==> config.mk <==
export PLATFORM = asap7
export DESIGN_NAME = pc_gen_flat
export DESIGN_NICKNAME = d
export VERILOG_FILES = /design/src/rtl/pc_gen_pkg.sv /design/src/rtl/pc_gen_if.sv /design/src/rtl/pc_btb.sv /design/src/rtl/pc_gen.sv /design/src/flat_wrapper.sv
export SDC_FILE = /design/constraint.sdc
export NUM_CORES = 1
export LEC_CHECK = 0
export CORE_ASPECT_RATIO = 0.5
export CORE_UTILIZATION = 45
export CORNER = BC
export CTS_CLUSTER_DIAMETER = 40
export CTS_CLUSTER_SIZE = 20
export DETAILED_ROUTE_END_ITERATION = 10
export DONT_BUFFER_PORTS = 1
export PLACE_DENSITY_LB_ADDON = 0.2
export SLEW_MARGIN = 0
export SYNTH_ARGS = -nofsm -noshare
export SYNTH_HDL_FRONTEND = slang
export SYNTH_HIERARCHICAL = 1
export SYNTH_MINIMUM_KEEP_SIZE = 0
export SYNTH_SLANG_ARGS = --single-unit
==> constraint.sdc <==
# times in ps, capacitances in fF
create_clock -name clk -period 630 [get_ports clk]
set_clock_uncertainty 15 [all_clocks]
set_input_delay 126 -clock clk [delete_from_list [all_inputs] [get_ports clk]]
set_output_delay 126 -clock clk [all_outputs]
set_load 5 [all_outputs]
==> src/rtl/pc_gen_pkg.sv <==
// Shared types and defaults for the fetch program-counter generator.
// Holds the next-PC select encoding and the default reset / trap addresses.
package pc_gen_pkg;

   typedef enum logic [2:0] {
      SEL_EXFIX = 3'd0,
      SEL_TRAP  = 3'd1,
      SEL_JR    = 3'd2,
      SEL_J     = 3'd3,
      SEL_HOLD  = 3'd4,
      SEL_PRED  = 3'd5,
      SEL_SEQ   = 3'd6
   } pc_sel_e;

   localparam logic [31:0] DEF_RESET_PC   = 32'h0000_0000;
   localparam logic [31:0] DEF_EXC_VECTOR = 32'h0000_0080;

endpackage

==> src/rtl/pc_gen_if.sv <==
// Bundle of the redirect requests coming into pc_gen and the fetch/flush
// results going out; slave is the pc_gen side, master the pipeline side.
interface pc_gen_if #(
   parameter int XLEN = 32
);
   logic            stall_i;
   logic            id_jump_i;
   logic [25:0]     id_jidx_i;
   logic [XLEN-1:0] id_pc4_i;
   logic            id_jr_i;
   logic [XLEN-1:0] id_jr_tgt_i;
   logic            ex_branch_i;
   logic            ex_taken_i;
   logic [15:0]     ex_imm_i;
   logic [XLEN-1:0] ex_pc4_i;
   logic            ex_pred_taken_i;
   logic [XLEN-1:0] ex_pred_tgt_i;
   logic [XLEN-1:0] pc_o;
   logic [XLEN-1:0] pc4_o;
   logic            pred_taken_o;
   logic [XLEN-1:0] pred_tgt_o;
   logic            flush_ifid_o;
   logic            flush_idex_o;
   logic            trap_o;

   modport slave (
      input  stall_i, id_jump_i, id_jidx_i, id_pc4_i, id_jr_i, id_jr_tgt_i,
             ex_branch_i, ex_taken_i, ex_imm_i, ex_pc4_i, ex_pred_taken_i,
             ex_pred_tgt_i,
      output pc_o, pc4_o, pred_taken_o, pred_tgt_o, flush_ifid_o,
             flush_idex_o, trap_o
   );

   modport master (
      output stall_i, id_jump_i, id_jidx_i, id_pc4_i, id_jr_i, id_jr_tgt_i,
             ex_branch_i, ex_taken_i, ex_imm_i, ex_pc4_i, ex_pred_taken_i,
             ex_pred_tgt_i,
      input  pc_o, pc4_o, pred_taken_o, pred_tgt_o, flush_ifid_o,
             flush_idex_o, trap_o
   );
endinterface

==> src/rtl/pc_btb.sv <==
// Direct-mapped branch target buffer: combinational lookup on the fetch PC,
// write/invalidate from the resolving EX branch. Lookups see pre-update state.
module pc_btb #(
   parameter int XLEN  = 32,
   parameter int DEPTH = 8
) (
   input  logic            clk,
   input  logic            rst_n,
   input  logic [XLEN-1:2] lookup_pc,
   output logic            hit,
   output logic [XLEN-1:0] hit_tgt,
   input  logic            upd_en,
   input  logic            upd_taken,
   input  logic [XLEN-1:2] upd_pc,
   input  logic [XLEN-1:0] upd_tgt
);
   localparam int IDXW = $clog2(DEPTH);
   localparam int TAGW = XLEN - IDXW - 2;

   logic [DEPTH-1:0] valid_r;
   logic [TAGW-1:0]  tag_r [DEPTH];
   logic [XLEN-1:0]  tgt_r [DEPTH];

   logic [IDXW-1:0] rd_idx_s;
   logic [IDXW-1:0] wr_idx_s;
   logic [TAGW-1:0] rd_tag_s;
   logic [TAGW-1:0] wr_tag_s;

   assign rd_idx_s = lookup_pc[IDXW+1:2];
   assign rd_tag_s = lookup_pc[XLEN-1:IDXW+2];
   assign wr_idx_s = upd_pc[IDXW+1:2];
   assign wr_tag_s = upd_pc[XLEN-1:IDXW+2];

   // Lookup of the current fetch address.
   always_comb begin
      hit     = 1'b0;
      hit_tgt = '0;
      if (valid_r[rd_idx_s] && (tag_r[rd_idx_s] == rd_tag_s)) begin
         hit     = 1'b1;
         hit_tgt = tgt_r[rd_idx_s];
      end else begin
         hit     = 1'b0;
         hit_tgt = '0;
      end
   end

   // Valid bits: set on a taken branch, dropped when a matching branch falls through.
   always_ff @(posedge clk or negedge rst_n) begin
      if (!rst_n) begin
         valid_r <= '0;
      end else if (upd_en) begin
         if (upd_taken) begin
            valid_r[wr_idx_s] <= 1'b1;
         end else if (tag_r[wr_idx_s] == wr_tag_s) begin
            valid_r[wr_idx_s] <= 1'b0;
         end
      end
   end

   // Tag and target payload; meaningless until the valid bit is set.
   always_ff @(posedge clk) begin
      if (upd_en && upd_taken) begin
         tag_r[wr_idx_s] <= wr_tag_s;
         tgt_r[wr_idx_s] <= upd_tgt;
      end
   end

endmodule

==> src/rtl/pc_gen.sv <==
// Fetch PC register with prioritised next-PC selection and pipeline flushes.
// Optional branch target buffer is built when PC_GEN_BTB_EN is defined.
module pc_gen
   import pc_gen_pkg::*;
#(
   parameter int              XLEN       = 32,
   parameter logic [XLEN-1:0] RESET_PC   = XLEN'(DEF_RESET_PC),
   parameter logic [XLEN-1:0] EXC_VECTOR = XLEN'(DEF_EXC_VECTOR),
   parameter int              BTB_DEPTH  = 8
) (
   input logic     clk,
   input logic     rst_n,
   pc_gen_if.slave bus
);

   if (XLEN < 32 || BTB_DEPTH < 2 || (BTB_DEPTH & (BTB_DEPTH - 1)) != 0) begin : g_param_err
      $error("pc_gen: XLEN must be >= 32 and BTB_DEPTH a power of two >= 2");
   end

   logic [XLEN-1:0] pc_r;
   logic [XLEN-1:0] pc4_s;
   logic [XLEN-1:0] imm_ext_s;
   logic [XLEN-1:0] br_tgt_s;
   logic [XLEN-1:0] fix_tgt_s;
   logic [XLEN-1:0] jmp_tgt_s;
   logic [XLEN-1:0] next_pc_s;
   logic            mispredict_s;
   logic            pred_taken_s;
   logic [XLEN-1:0] pred_tgt_s;
   pc_sel_e         sel_s;

   assign pc4_s     = pc_r + XLEN'(4);
   assign imm_ext_s = {{(XLEN-16){bus.ex_imm_i[15]}}, bus.ex_imm_i};
   assign br_tgt_s  = bus.ex_pc4_i + {imm_ext_s[XLEN-3:0], 2'b00};
   assign fix_tgt_s = bus.ex_taken_i ? br_tgt_s : bus.ex_pc4_i;
   assign jmp_tgt_s = {bus.id_pc4_i[XLEN-1:28], bus.id_jidx_i, 2'b00};

   assign mispredict_s = bus.ex_branch_i &&
                         ((bus.ex_taken_i != bus.ex_pred_taken_i) ||
                          (bus.ex_taken_i && bus.ex_pred_taken_i &&
                           (bus.ex_pred_tgt_i != br_tgt_s)));

`ifdef PC_GEN_BTB_EN
   logic [XLEN-1:2] ex_pc_s;

   // The branch's own address is one word below the PC+4 it carries.
   assign ex_pc_s = bus.ex_pc4_i[XLEN-1:2] - (XLEN-2)'(1);

   pc_btb #(
      .XLEN  (XLEN),
      .DEPTH (BTB_DEPTH)
   ) u_btb (
      .clk       (clk),
      .rst_n     (rst_n),
      .lookup_pc (pc_r[XLEN-1:2]),
      .hit       (pred_taken_s),
      .hit_tgt   (pred_tgt_s),
      .upd_en    (bus.ex_branch_i),
      .upd_taken (bus.ex_taken_i),
      .upd_pc    (ex_pc_s),
      .upd_tgt   (br_tgt_s)
   );
`else
   assign pred_taken_s = 1'b0;
   assign pred_tgt_s   = '0;
`endif

   // Redirect priority: EX correction beats everything, ID redirects beat a stall.
   always_comb begin
      sel_s = SEL_SEQ;
      if (mispredict_s) begin
         sel_s = SEL_EXFIX;
      end else if (bus.id_jr_i && (bus.id_jr_tgt_i[1:0] != 2'b00)) begin
         sel_s = SEL_TRAP;
      end else if (bus.id_jr_i) begin
         sel_s = SEL_JR;
      end else if (bus.id_jump_i) begin
         sel_s = SEL_J;
      end else if (bus.stall_i) begin
         sel_s = SEL_HOLD;
      end else if (pred_taken_s) begin
         sel_s = SEL_PRED;
      end else begin
         sel_s = SEL_SEQ;
      end
   end

   // Next-PC mux driven by the select.
   always_comb begin
      next_pc_s = pc4_s;
      case (sel_s)
         SEL_EXFIX: next_pc_s = fix_tgt_s;
         SEL_TRAP:  next_pc_s = EXC_VECTOR;
         SEL_JR:    next_pc_s = bus.id_jr_tgt_i;
         SEL_J:     next_pc_s = jmp_tgt_s;
         SEL_HOLD:  next_pc_s = pc_r;
         SEL_PRED:  next_pc_s = pred_tgt_s;
         SEL_SEQ:   next_pc_s = pc4_s;
         default:   next_pc_s = pc4_s;
      endcase
   end

   // Fetch PC register.
   always_ff @(posedge clk or negedge rst_n) begin
      if (!rst_n) begin
         pc_r <= RESET_PC;
      end else begin
         pc_r <= next_pc_s;
      end
   end

   assign bus.pc_o         = pc_r;
   assign bus.pc4_o        = pc4_s;
   assign bus.pred_taken_o = pred_taken_s;
   assign bus.pred_tgt_o   = pred_tgt_s;
   assign bus.flush_ifid_o = (sel_s == SEL_EXFIX) || (sel_s == SEL_TRAP) ||
                             (sel_s == SEL_JR)    || (sel_s == SEL_J);
   assign bus.flush_idex_o = (sel_s == SEL_EXFIX);
   assign bus.trap_o       = (sel_s == SEL_TRAP);

endmodule

==> src/flat_wrapper.sv <==
// flat-port wrapper written by rule: the top's interface ports become plain ports
module pc_gen_flat import pc_gen_pkg::*;
#(
   parameter int              XLEN       = 32,
   parameter logic [XLEN-1:0] RESET_PC   = XLEN'(DEF_RESET_PC),
   parameter logic [XLEN-1:0] EXC_VECTOR = XLEN'(DEF_EXC_VECTOR),
   parameter int              BTB_DEPTH  = 8
)
  (clk, rst_n, bus_stall_i, bus_id_jump_i, bus_id_jidx_i, bus_id_pc4_i, bus_id_jr_i, bus_id_jr_tgt_i, bus_ex_branch_i, bus_ex_taken_i, bus_ex_imm_i, bus_ex_pc4_i, bus_ex_pred_taken_i, bus_ex_pred_tgt_i, bus_pc_o, bus_pc4_o, bus_pred_taken_o, bus_pred_tgt_o, bus_flush_ifid_o, bus_flush_idex_o, bus_trap_o);
  pc_gen_if #(.XLEN(XLEN)) bus_i ();
  input logic clk;
  input logic rst_n;
  input wire logic [$bits(bus_i.stall_i)-1:0] bus_stall_i;
  input wire logic [$bits(bus_i.id_jump_i)-1:0] bus_id_jump_i;
  input wire logic [$bits(bus_i.id_jidx_i)-1:0] bus_id_jidx_i;
  input wire logic [$bits(bus_i.id_pc4_i)-1:0] bus_id_pc4_i;
  input wire logic [$bits(bus_i.id_jr_i)-1:0] bus_id_jr_i;
  input wire logic [$bits(bus_i.id_jr_tgt_i)-1:0] bus_id_jr_tgt_i;
  input wire logic [$bits(bus_i.ex_branch_i)-1:0] bus_ex_branch_i;
  input wire logic [$bits(bus_i.ex_taken_i)-1:0] bus_ex_taken_i;
  input wire logic [$bits(bus_i.ex_imm_i)-1:0] bus_ex_imm_i;
  input wire logic [$bits(bus_i.ex_pc4_i)-1:0] bus_ex_pc4_i;
  input wire logic [$bits(bus_i.ex_pred_taken_i)-1:0] bus_ex_pred_taken_i;
  input wire logic [$bits(bus_i.ex_pred_tgt_i)-1:0] bus_ex_pred_tgt_i;
  output wire logic [$bits(bus_i.pc_o)-1:0] bus_pc_o;
  output wire logic [$bits(bus_i.pc4_o)-1:0] bus_pc4_o;
  output wire logic [$bits(bus_i.pred_taken_o)-1:0] bus_pred_taken_o;
  output wire logic [$bits(bus_i.pred_tgt_o)-1:0] bus_pred_tgt_o;
  output wire logic [$bits(bus_i.flush_ifid_o)-1:0] bus_flush_ifid_o;
  output wire logic [$bits(bus_i.flush_idex_o)-1:0] bus_flush_idex_o;
  output wire logic [$bits(bus_i.trap_o)-1:0] bus_trap_o;
  assign bus_i.stall_i = bus_stall_i;
  assign bus_i.id_jump_i = bus_id_jump_i;
  assign bus_i.id_jidx_i = bus_id_jidx_i;
  assign bus_i.id_pc4_i = bus_id_pc4_i;
  assign bus_i.id_jr_i = bus_id_jr_i;
  assign bus_i.id_jr_tgt_i = bus_id_jr_tgt_i;
  assign bus_i.ex_branch_i = bus_ex_branch_i;
  assign bus_i.ex_taken_i = bus_ex_taken_i;
  assign bus_i.ex_imm_i = bus_ex_imm_i;
  assign bus_i.ex_pc4_i = bus_ex_pc4_i;
  assign bus_i.ex_pred_taken_i = bus_ex_pred_taken_i;
  assign bus_i.ex_pred_tgt_i = bus_ex_pred_tgt_i;
  assign bus_pc_o = bus_i.pc_o;
  assign bus_pc4_o = bus_i.pc4_o;
  assign bus_pred_taken_o = bus_i.pred_taken_o;
  assign bus_pred_tgt_o = bus_i.pred_tgt_o;
  assign bus_flush_ifid_o = bus_i.flush_ifid_o;
  assign bus_flush_idex_o = bus_i.flush_idex_o;
  assign bus_trap_o = bus_i.trap_o;
  pc_gen #(.XLEN(XLEN), .RESET_PC(RESET_PC), .EXC_VECTOR(EXC_VECTOR), .BTB_DEPTH(BTB_DEPTH)) u_core (.clk(clk), .rst_n(rst_n), .bus(bus_i));
endmodule
==> impl_metrics.json, run 1 <==
{
  "critPathArrivalTime_ps": 470,
  "ys_ff_latch": 32,
  "hold_class": "reg -> reg",
  "synth_most_common_cell": "XNOR2x2",
  "hold_viol_final": 0,
  "hold_buffers": 0,
  "grt_pass1_vias": 7920,
  "total_power_uw": 499.6,
  "clock_tree.buffer_depth": 2,
  "post-place-ws_ps": 46.29,
  "ctsResizeCount": 0,
  "setup-tns-final_ps": 0,
  "die_h_um": 12.95,
  "die_w_um": 23.91,
  "globalRouteOverflowTotal": 0,
  "crit_path_start_kind": "flip-flop",
  "final_nets": 1077,
  "htreeDepth": 2,
  "antenna_left": 0,
  "core_area_um2": 236.2,
  "ys_types": 45,
  "grt_pass1_wl_mm": 4.470,
  "die_area_um2": 309.6,
  "cp_max_fo": 6,
  "min_period_over_period_pct": 96.96,
  "rows": 40,
  "synth-async-reset-ratio_pct": 100.0,
  "largest_reg_flops": 32,
  "yosysTopAreaCell": "XNOR2x2",
  "cap_violations": 0,
  "drc": 0,
  "worst_slew_pin_slew_ps": 178.6,
  "post-cts-setup-buffers": 0,
  "cts-root-buf": "BUFx8",
  "max_freq_ghz": 1.637,
  "ys_seq_area_share_pct": 11.24,
  "fill_cells": 1239,
  "port_buffers": 0,
  "dp_hpwl_mm": 2.554,
  "p_leak_nw": 69.20,
  "n_antenna_cell": 0,
  "synth_area_um2": 108.0,
  "initial_core_util_pct": 45.71,
  "required_ps": 489,
  "setup_viol": 0,
  "p_per_area_nw_per_um2": 4606,
  "dominantRegCellSynth": "DFFASRHQNx1",
  "yosys-top-cells-area": "XNOR2x2, DFFASRHQNx1, BUFx2",
  "yosysWarningCount": 33,
  "status": "completed",
  "relSlewSlack_pct": 44.18,
  "gp_congestion": 0.5844,
  "cts_tree": "built",
  "syn_area_per_cell_um2": 0.1183,
  "synthCells": 913,
  "synthTopCellsByCount": "XNOR2x2, BUFx2, INVx1, AND2x2, AO21x1",
  "syn2layout_area_growth_pct": 0.4724,
  "drt_first_iter_violations": 285,
  "wl_per_cell_um": 3.191,
  "slew_viol_final": 0,
  "cp-end-kind": "output pin",
  "ir_drop_uv": 2813,
  "critical_path_class": "reg -> out",
  "grt_max_degree": 49,
  "routed_via_density": 9.187,
  "numCtsBuffers": 5,
  "layout-drive-gt1-share_pct": 39.04,
  "wl_mm": 3.124,
  "clkLatencyLatePin_ps": 36,
  "rsz0062_at_grt": "no",
  "clock_sinks": 32,
  "hold_ws_ps": 33.29,
  "finalWorstSetupSlack_ps": 19.12,
  "vias": 8994,
  "clkTransAtPathRegs_ps": 11,
  "drt_first_pass_iters": 4,
  "grt_usage_pct": 11.55,
  "synth.top_cell.area_share_pct": 13.96,
  "ios": 278,
  "min_period_ps": 610.9
}
critical path, stage by stage (launching register included):
cell and delay (ps):
DFFASRHQNx1 48, OR5x1 51, OR5x1 46, OR3x2 33, OR4x2 38, OR5x1 44
OR4x2 40, OR5x1 47, OR4x2 37, OR2x2 20, XNOR2x1 25
final timing paths:
kind | startpoint | endpoint | slack, ps | cells past startpoint
min | u_core/bus.pc_o[13] | u_core/bus.pc_o[13] | 33 | 1
max | u_core/bus.pc_o[6] | bus_pc4_o[31] | 19 | 10
max reg2reg | u_core/bus.pc_o[6] | u_core/bus.pc_o[31] | 124 | 12
min in group asynchronous | rst_n | u_core/bus.pc_o[26] | 56 | 0
min reg2reg | u_core/bus.pc_o[13] | u_core/bus.pc_o[13] | 33 | 1
max in group asynchronous | rst_n | u_core/bus.pc_o[3] | 528 | 0
where the power goes:
group / switching [mW] / internal [mW] / total (mW)
clock network: 0.0291 / 0.0641 / 0.0933
registers: 0.0121 / 0.0766 / 0.0887
logic: 0.170 / 0.147 / 0.318
total: 0.211 / 0.288 / 0.500
area by class of cell:
cell class	instances	area [um^2]	share of cell area (%)
Clock buffer	8	1.516	1.398
Multi-Input combinational cell	726	86.33	79.58
Tie cell	65	2.843	2.621
Sequential cell	32	12.13	11.18
Timing Repair Buffer	8	0.6998	0.6452
Inverter	60	2.624	2.419
Tap cell	80	2.333	2.151
placed cells by master (no fill, tap or decap), types with 26 or more instances in the layout:
cell type / count
DFFASRHQNx1: 32
OR4x1: 26
OA211x2: 43
TIELOx1: 33
OAI21x1: 26
OR2x2: 28
XOR2x2: 29
AO21x1: 57
INVx1: 60
AND2x2: 59
TIEHIx1: 32
AO32x1: 36
NAND2x1: 48
XNOR2x2: 94
NOR2x1: 27
AND3x1: 39
OR3x1: 37
layer usage:
layer  global-route usage, %  wire, um  up-vias  share of wire, %
M7                         0         0        -                 0
M6                         0         0        0                 0
M5                     5.835       288        0               9.2
M4                     4.327       443      201                14
M3                     19.41      1230      767                39
M2                     27.75      1161     4805                37
M1                         -         -     3221                 -
kinds of logic (layout without fill, tap and decap cells):
family,count (synthesis),count (layout),share of synthesized area (%)
simple gates,322,322,28.29
fa+ha+maj,7,7,0.9183
compound gates,273,273,32.32
xor+xnor,124,124,18.43
flops,32,32,11.24
other cells,2,65,0.08103
buf+inv,153,76,8.724
per-stage QoR:
stage	utilization [%]	cells	area (um^2)
after floorplan	-	976	110.7
after global placement	45.28	971	107.0
after detailed placement	45.28	971	107.0
after CTS	45.93	979	108.5
after global routing	45.93	979	108.5
final	45.93	979	108.5
(Power assumes the default switching activity.)
==> run 2, diff against run 1 <==
Settings changed: RECOVER_POWER set to 100.
==> run 2 against run 1 <==
Compared with the run above:
- routed wire length shrank 0.13%
- combinational power is essentially flat
- sequential power is essentially flat
- worst hold slack is essentially flat
- critical path type unchanged
- largest cell class unchanged
- largest power group unchanged
==> impl_metrics.json, run 2 (same netlist as run 1, synthesis figures left out) <==
{
  "max_freq_ghz": 1.631,
  "dr_wl_m3_mm": 1.225,
  "grt_max_degree": 49,
  "drc": 0,
  "cp_max_fo": 6,
  "final_nets": 1077,
  "numCtsBuffers": 5,
  "crit_path_start_kind": "flip-flop",
  "gp_congestion": 0.5844,
  "status": "completed",
  "core_area_um2": 236.2,
  "wl_m2_mm": 1.156,
  "port_buffers": 0,
  "setup_viol": 0,
  "worst_slew_pin_slew_ps": 180.6,
  "antenna_left": 0,
  "dp_hpwl_mm": 2.554,
  "rows": 40,
  "p_per_area_nw_per_um2": 4605,
  "htreeDepth": 2,
  "drt_first_pass_iters": 4,
  "die_h_um": 12.95,
  "layout-drive-gt1-share_pct": 38.93,
  "ios": 278,
  "slew_viol_final": 0,
  "worstPathCellList": "OR5x1 -> OR5x1 -> OR3x1 -> OR4x2 -> OR5x1 -> OR4x2 -> OR5x1 -> OR4x2 -> OR2x2 -> XNOR2x1",
  "grt_pass1_wl_mm": 4.470,
  "largest_reg_flops": 32,
  "cap_violations": 0,
  "clkLatencyLatePin_ps": 36,
  "required_ps": 489,
  "hold_viol_final": 0,
  "vias": 9002,
  "wl_per_cell_um": 3.187,
  "critical_path_class": "reg -> out",
  "drt_first_iter_violations": 277,
  "rsz0062_at_grt": "no",
  "reg2reg_slack_ps": 121,
  "relSlewSlack_pct": 43.56,
  "n_antenna_cell": 0,
  "routed_via_density": 9.195,
  "ctsResizeCount": 0,
  "clock_tree.buffer_depth": 2,
  "die_area_um2": 309.6,
  "min_period_over_period_pct": 97.32,
  "die_w_um": 23.91,
  "final_common_cell": "XNOR2x2",
  "ir_drop_uv": 2825,
  "cts_tree": "built",
  "setup-tns-final_ps": 0,
  "clkTransAtPathRegs_ps": 11,
  "critPathSlowestCell": "OR5x1",
  "layout_common_cells": "XNOR2x2, INVx1, AND2x2, AO21x1, NAND2x1",
  "cp-end-kind": "output pin",
  "crit_path_frequent_cell": "OR5x1",
  "clock_sinks": 32,
  "critPathArrivalTime_ps": 472,
  "min-delay-start": "u_core/bus.pc_o[13]",
  "initial_core_util_pct": 45.71,
  "post-cts-setup-buffers": 0,
  "path_delay_family": "simple AND/OR/NAND/NOR gates",
  "utilization_pct": 45.89,
  "syn2layout_area_growth_pct": 0.3918,
  "r2r_start": "u_core/bus.pc_o[6]",
  "globalRouteOverflowTotal": 0,
  "cts-root-buf": "BUFx8",
  "dr_wl_m4_um": 449,
  "hold_buffers": 0,
  "grt_pass1_vias": 7920,
  "wl_mm": 3.120,
  "grt_usage_pct": 11.55,
  "critPathMaxStageDelay_ps": 51,
  "p_leak_nw": 69.01,
  "min_period_ps": 613.1,
  "crit_path_start": "u_core/bus.pc_o[6]",
  "crit_buf_inv": 0,
  "hold_class": "reg -> reg"
}
==> run 2: cell count changes in the layout (fill, tap and decap cells not counted) <==
cell	previous run	this run
OR3x1	37	38
BUFx3	8	3
BUFx2	0	5
OR3x2	1	0
==> run 2: per-layer routing <==
metal,track usage [%],share of wire (%),vias up
M1,-,-,3221
M2,27.75,37,4810
M3,19.41,39,769
M4,4.327,14,202
M5,5.835,9.2,0
M6,0,0,0
M7,0,0,-
==> run 2: final cells by class <==
type | count | area, um^2
clock buffer | 8 | 1.516
fill | 1238 | 127.8
inverter | 60 | 2.624
multi-input combinational | 726 | 86.31
sequential | 32 | 12.13
tap | 80 | 2.333
tie | 65 | 2.843
timing repair buffer | 8 | 0.6269
==> run 2: power by group <==
part	leakage, nW	internal (mW)	switching, mW
clock	1.37	0.0641	0.0291
sequential	3.66	0.0766	0.0121
combinational	64.0	0.147	0.170
==> run 2: path summary, 6_finish.rpt <==
path	to	cells past startpoint
worst max-delay path	bus_pc4_o[31]	10
worst min-delay path	u_core/bus.pc_o[13]	1
worst max register to register	u_core/bus.pc_o[31]	12
worst min register to register	u_core/bus.pc_o[13]	1
max in group asynchronous	u_core/bus.pc_o[3]	0
min in group asynchronous	u_core/bus.pc_o[26]	0
==> run 2: worst register-to-register path: cells and delay by family (launching register included) <==
| kind | cells | stage delay, ps |
|---|---|---|
| compound gates | 2 | 48 |
| xor+xnor | 1 | 22 |
| simple gates | 9 | 363 |
| flops | 1 | 48 |
==> run 2: metrics by stage <==
| stage | area (um^2) | instances | setup WS (ps) | hold WS (ps) | power [mW] |
|---|---|---|---|---|---|
| after CTS | 108.5 | 979 | 20.89 | 33.25 | 0.4998 |
| after global routing | 108.4 | 979 | 9.104 | 35.45 | 0.5143 |
| after global placement | 107.0 | 971 | 48.35 | 32.26 | 0.4051 |
| after floorplan | 110.7 | 976 | 32.64 | 29.94 | 0.3959 |
| after detailed placement | 107.0 | 971 | 46.29 | 33.00 | 0.4066 |
| final | 108.4 | 979 | 16.90 | 33.29 | 0.4991 |
==> run 3, diff against run 2 <==
Clock period 630 ps to 580 ps, I/O delays scaled along.
==> run 3 against run 2 <==
Compared with the run above:
- global-route usage down 0.12 points
- power increased by 4.6%
- combinational power up 8.8%
- sequential cell count is the same
- worst hold slack got worse by 0.25 ps
- sequential power increased by 8.7%
- clock power decreased by 14%
- via count shrank 0.84%
- critical endpoint is now bus_pc4_o[29]
- largest cell class unchanged
==> impl_metrics.json, run 3 (same netlist as run 1, synthesis figures left out) <==
{
  "final_common_cell": "XNOR2x2",
  "reg2reg_slack_ps": 108,
  "path_delay_family": "simple AND/OR/NAND/NOR gates",
  "ios": 278,
  "wl_per_cell_um": 3.161,
  "min_period_over_period_pct": 97.95,
  "antenna_left": 0,
  "cp-end-kind": "output pin",
  "crit_buf_inv": 1,
  "wl_mm": 3.114,
  "required_ps": 449,
  "cts_tree": "built",
  "port_buffers": 0,
  "total_power_uw": 522.2,
  "dr_wl_m4_um": 392,
  "worst_slew_pin_slew_ps": 171.5,
  "die_area_um2": 309.6,
  "drc": 0,
  "swShare_pct": 43.59,
  "post-place-ws_ps": 25.62,
  "syn2layout_area_growth_pct": 0.5539,
  "grt_pass1_wl_mm": 4.420,
  "drt_first_iter_violations": 235,
  "cp_num_cells": 10,
  "numCtsBuffers": 5,
  "p_sw_uw": 227.6,
  "hold_viol_final": 0,
  "grt_pass1_vias": 7736,
  "min_period_ps": 568.1,
  "layout_common_cells": "XNOR2x2, INVx1, AND2x2, AO21x1, NAND2x1",
  "clock_tree.buffer_depth": 2,
  "core_area_um2": 236.2,
  "critical_path_class": "reg -> out",
  "crit_path_frequent_cell": "OR5x1",
  "critPathMaxStageDelay_ps": 50,
  "largest_reg_flops": 32,
  "p_per_area_nw_per_um2": 4811,
  "status": "completed",
  "slew_viol_final": 0,
  "r2r_end": "u_core/bus.pc_o[31]",
  "combPwrFrac_pct": 66.1,
  "ctsResizeCount": 0,
  "setup_viol": 0,
  "final_nets": 1083,
  "fill_cells": 1240,
  "finalWorstSetupSlack_ps": 11.87,
  "hold_ws_ps": 33.04,
  "rr_worst_depth": 12,
  "dr_wl_m3_mm": 1.239,
  "min-delay-start": "u_core/bus.pc_o[13]",
  "critPathSlowestCell": "DFFASRHQNx1",
  "post-cts-setup-buffers": 0,
  "p_int_uw": 294.6,
  "p_leak_nw": 69.26,
  "gp_congestion": 0.5831,
  "hold_buffers": 0,
  "layout-drive-gt1-share_pct": 39.34,
  "vias": 8926,
  "grt_max_degree": 49,
  "ir_drop_uv": 3548,
  "clkTransAtPathRegs_ps": 10,
  "cap_violations": 0,
  "worstPathCellList": "OR5x1 -> OR5x1 -> OR3x1 -> OR4x2 -> OR5x1 -> OR4x2 -> OR5x1 -> BUFx2 -> OR3x4 -> XNOR2x2",
  "wl_m2_mm": 1.211,
  "clkPwrFrac_pct": 15.4,
  "rows": 40,
  "cp_max_fo": 5,
  "hold_class": "reg -> reg",
  "clock_sinks": 32,
  "relSlewSlack_pct": 46.41,
  "hold_depth": 1,
  "max_freq_ghz": 1.760,
  "critPathArrivalTime_ps": 437,
  "setup-tns-final_ps": 0,
  "clkLatencyLatePin_ps": 35,
  "globalRouteOverflowTotal": 0,
  "power_frac_seq_pct": 18.5,
  "r2r_start": "u_core/bus.pc_o[3]",
  "routed_via_density": 9.062,
  "initial_core_util_pct": 45.71,
  "dp_hpwl_mm": 2.550,
  "grt_usage_pct": 11.43,
  "cts-root-buf": "BUFx8",
  "drt_first_pass_iters": 6,
  "crit_path_start_kind": "flip-flop",
  "rsz0062_at_grt": "no",
  "n_antenna_cell": 0,
  "die_w_um": 23.91,
  "stdcell_area_um2": 108.6,
  "place_area_um2": 107.4,
  "htreeDepth": 2,
  "die_h_um": 12.95,
  "hold_path_end": "u_core/bus.pc_o[13]"
}
run 3: through the flow:
step                instances  utilization [%]
finish                    985            45.96
global route              985            45.96
CTS                       983            45.96
detailed placement        975            45.46
global placement          975            45.46
floorplan                 976                -
run 3: worst max path at each step:
stage | endpoint | slack, ps | from
final | bus_pc4_o[29] | 12 | u_core/bus.pc_o[3]
after global placement | bus_flush_idex_o | 26 | bus_ex_imm_i[0]
after CTS | bus_pc4_o[31] | 1 | u_core/bus.pc_o[6]
after global routing | bus_pc4_o[29] | 3 | u_core/bus.pc_o[5]
after detailed placement | bus_flush_idex_o | 26 | bus_ex_imm_i[0]
after floorplan | bus_trap_o | 3 | bus_ex_imm_i[15]
run 3: worst reg2reg max path, stage delays in order (launching register included):
cell and delay (ps):
DFFASRHQNx1 50, OR5x1 35, OR5x1 43, OR3x1 34, OR4x2 40, OR5x1 44, OR4x2 40, OR5x1 34
OR4x2 35, OR2x2 19, XNOR2x1 22, AO32x1 26, OA31x2 21
run 3: layout make-up:
| class | instances | area (um^2) | area share [%] |
|---|---|---|---|
| Tie cell | 65 | 2.843 | 2.619 |
| Tap cell | 80 | 2.333 | 2.149 |
| Timing Repair Buffer | 14 | 1.123 | 1.034 |
| Inverter | 60 | 2.624 | 2.417 |
| Clock buffer | 8 | 1.196 | 1.101 |
| Multi-Input combinational cell | 726 | 86.31 | 79.51 |
| Sequential cell | 32 | 12.13 | 11.17 |
run 3: power groups by stage:
| stage | Clock [mW] | Combinational, mW | Sequential, mW |
|---|---|---|---|
| 2_1_floorplan | 0 | 0.333 | 0.0972 |
| 3_3_place_gp | 0 | 0.343 | 0.0975 |
| 3_5_place_dp | 0 | 0.345 | 0.0978 |
| 4_1_cts | 0.0817 | 0.345 | 0.0965 |
| 5_1_grt | 0.0842 | 0.357 | 0.0974 |
| 6_report | 0.0806 | 0.345 | 0.0964 |
run 3: layer usage:
layer | vias to the layer above | share of wire (%) | track usage [%]
M7 | - | 0 | 0
M6 | 0 | 0 | 0
M5 | 4 | 8.7 | 5.404
M4 | 205 | 13 | 3.887
M3 | 718 | 40 | 19.20
M2 | 4766 | 39 | 28.17
M1 | 3233 | - | -
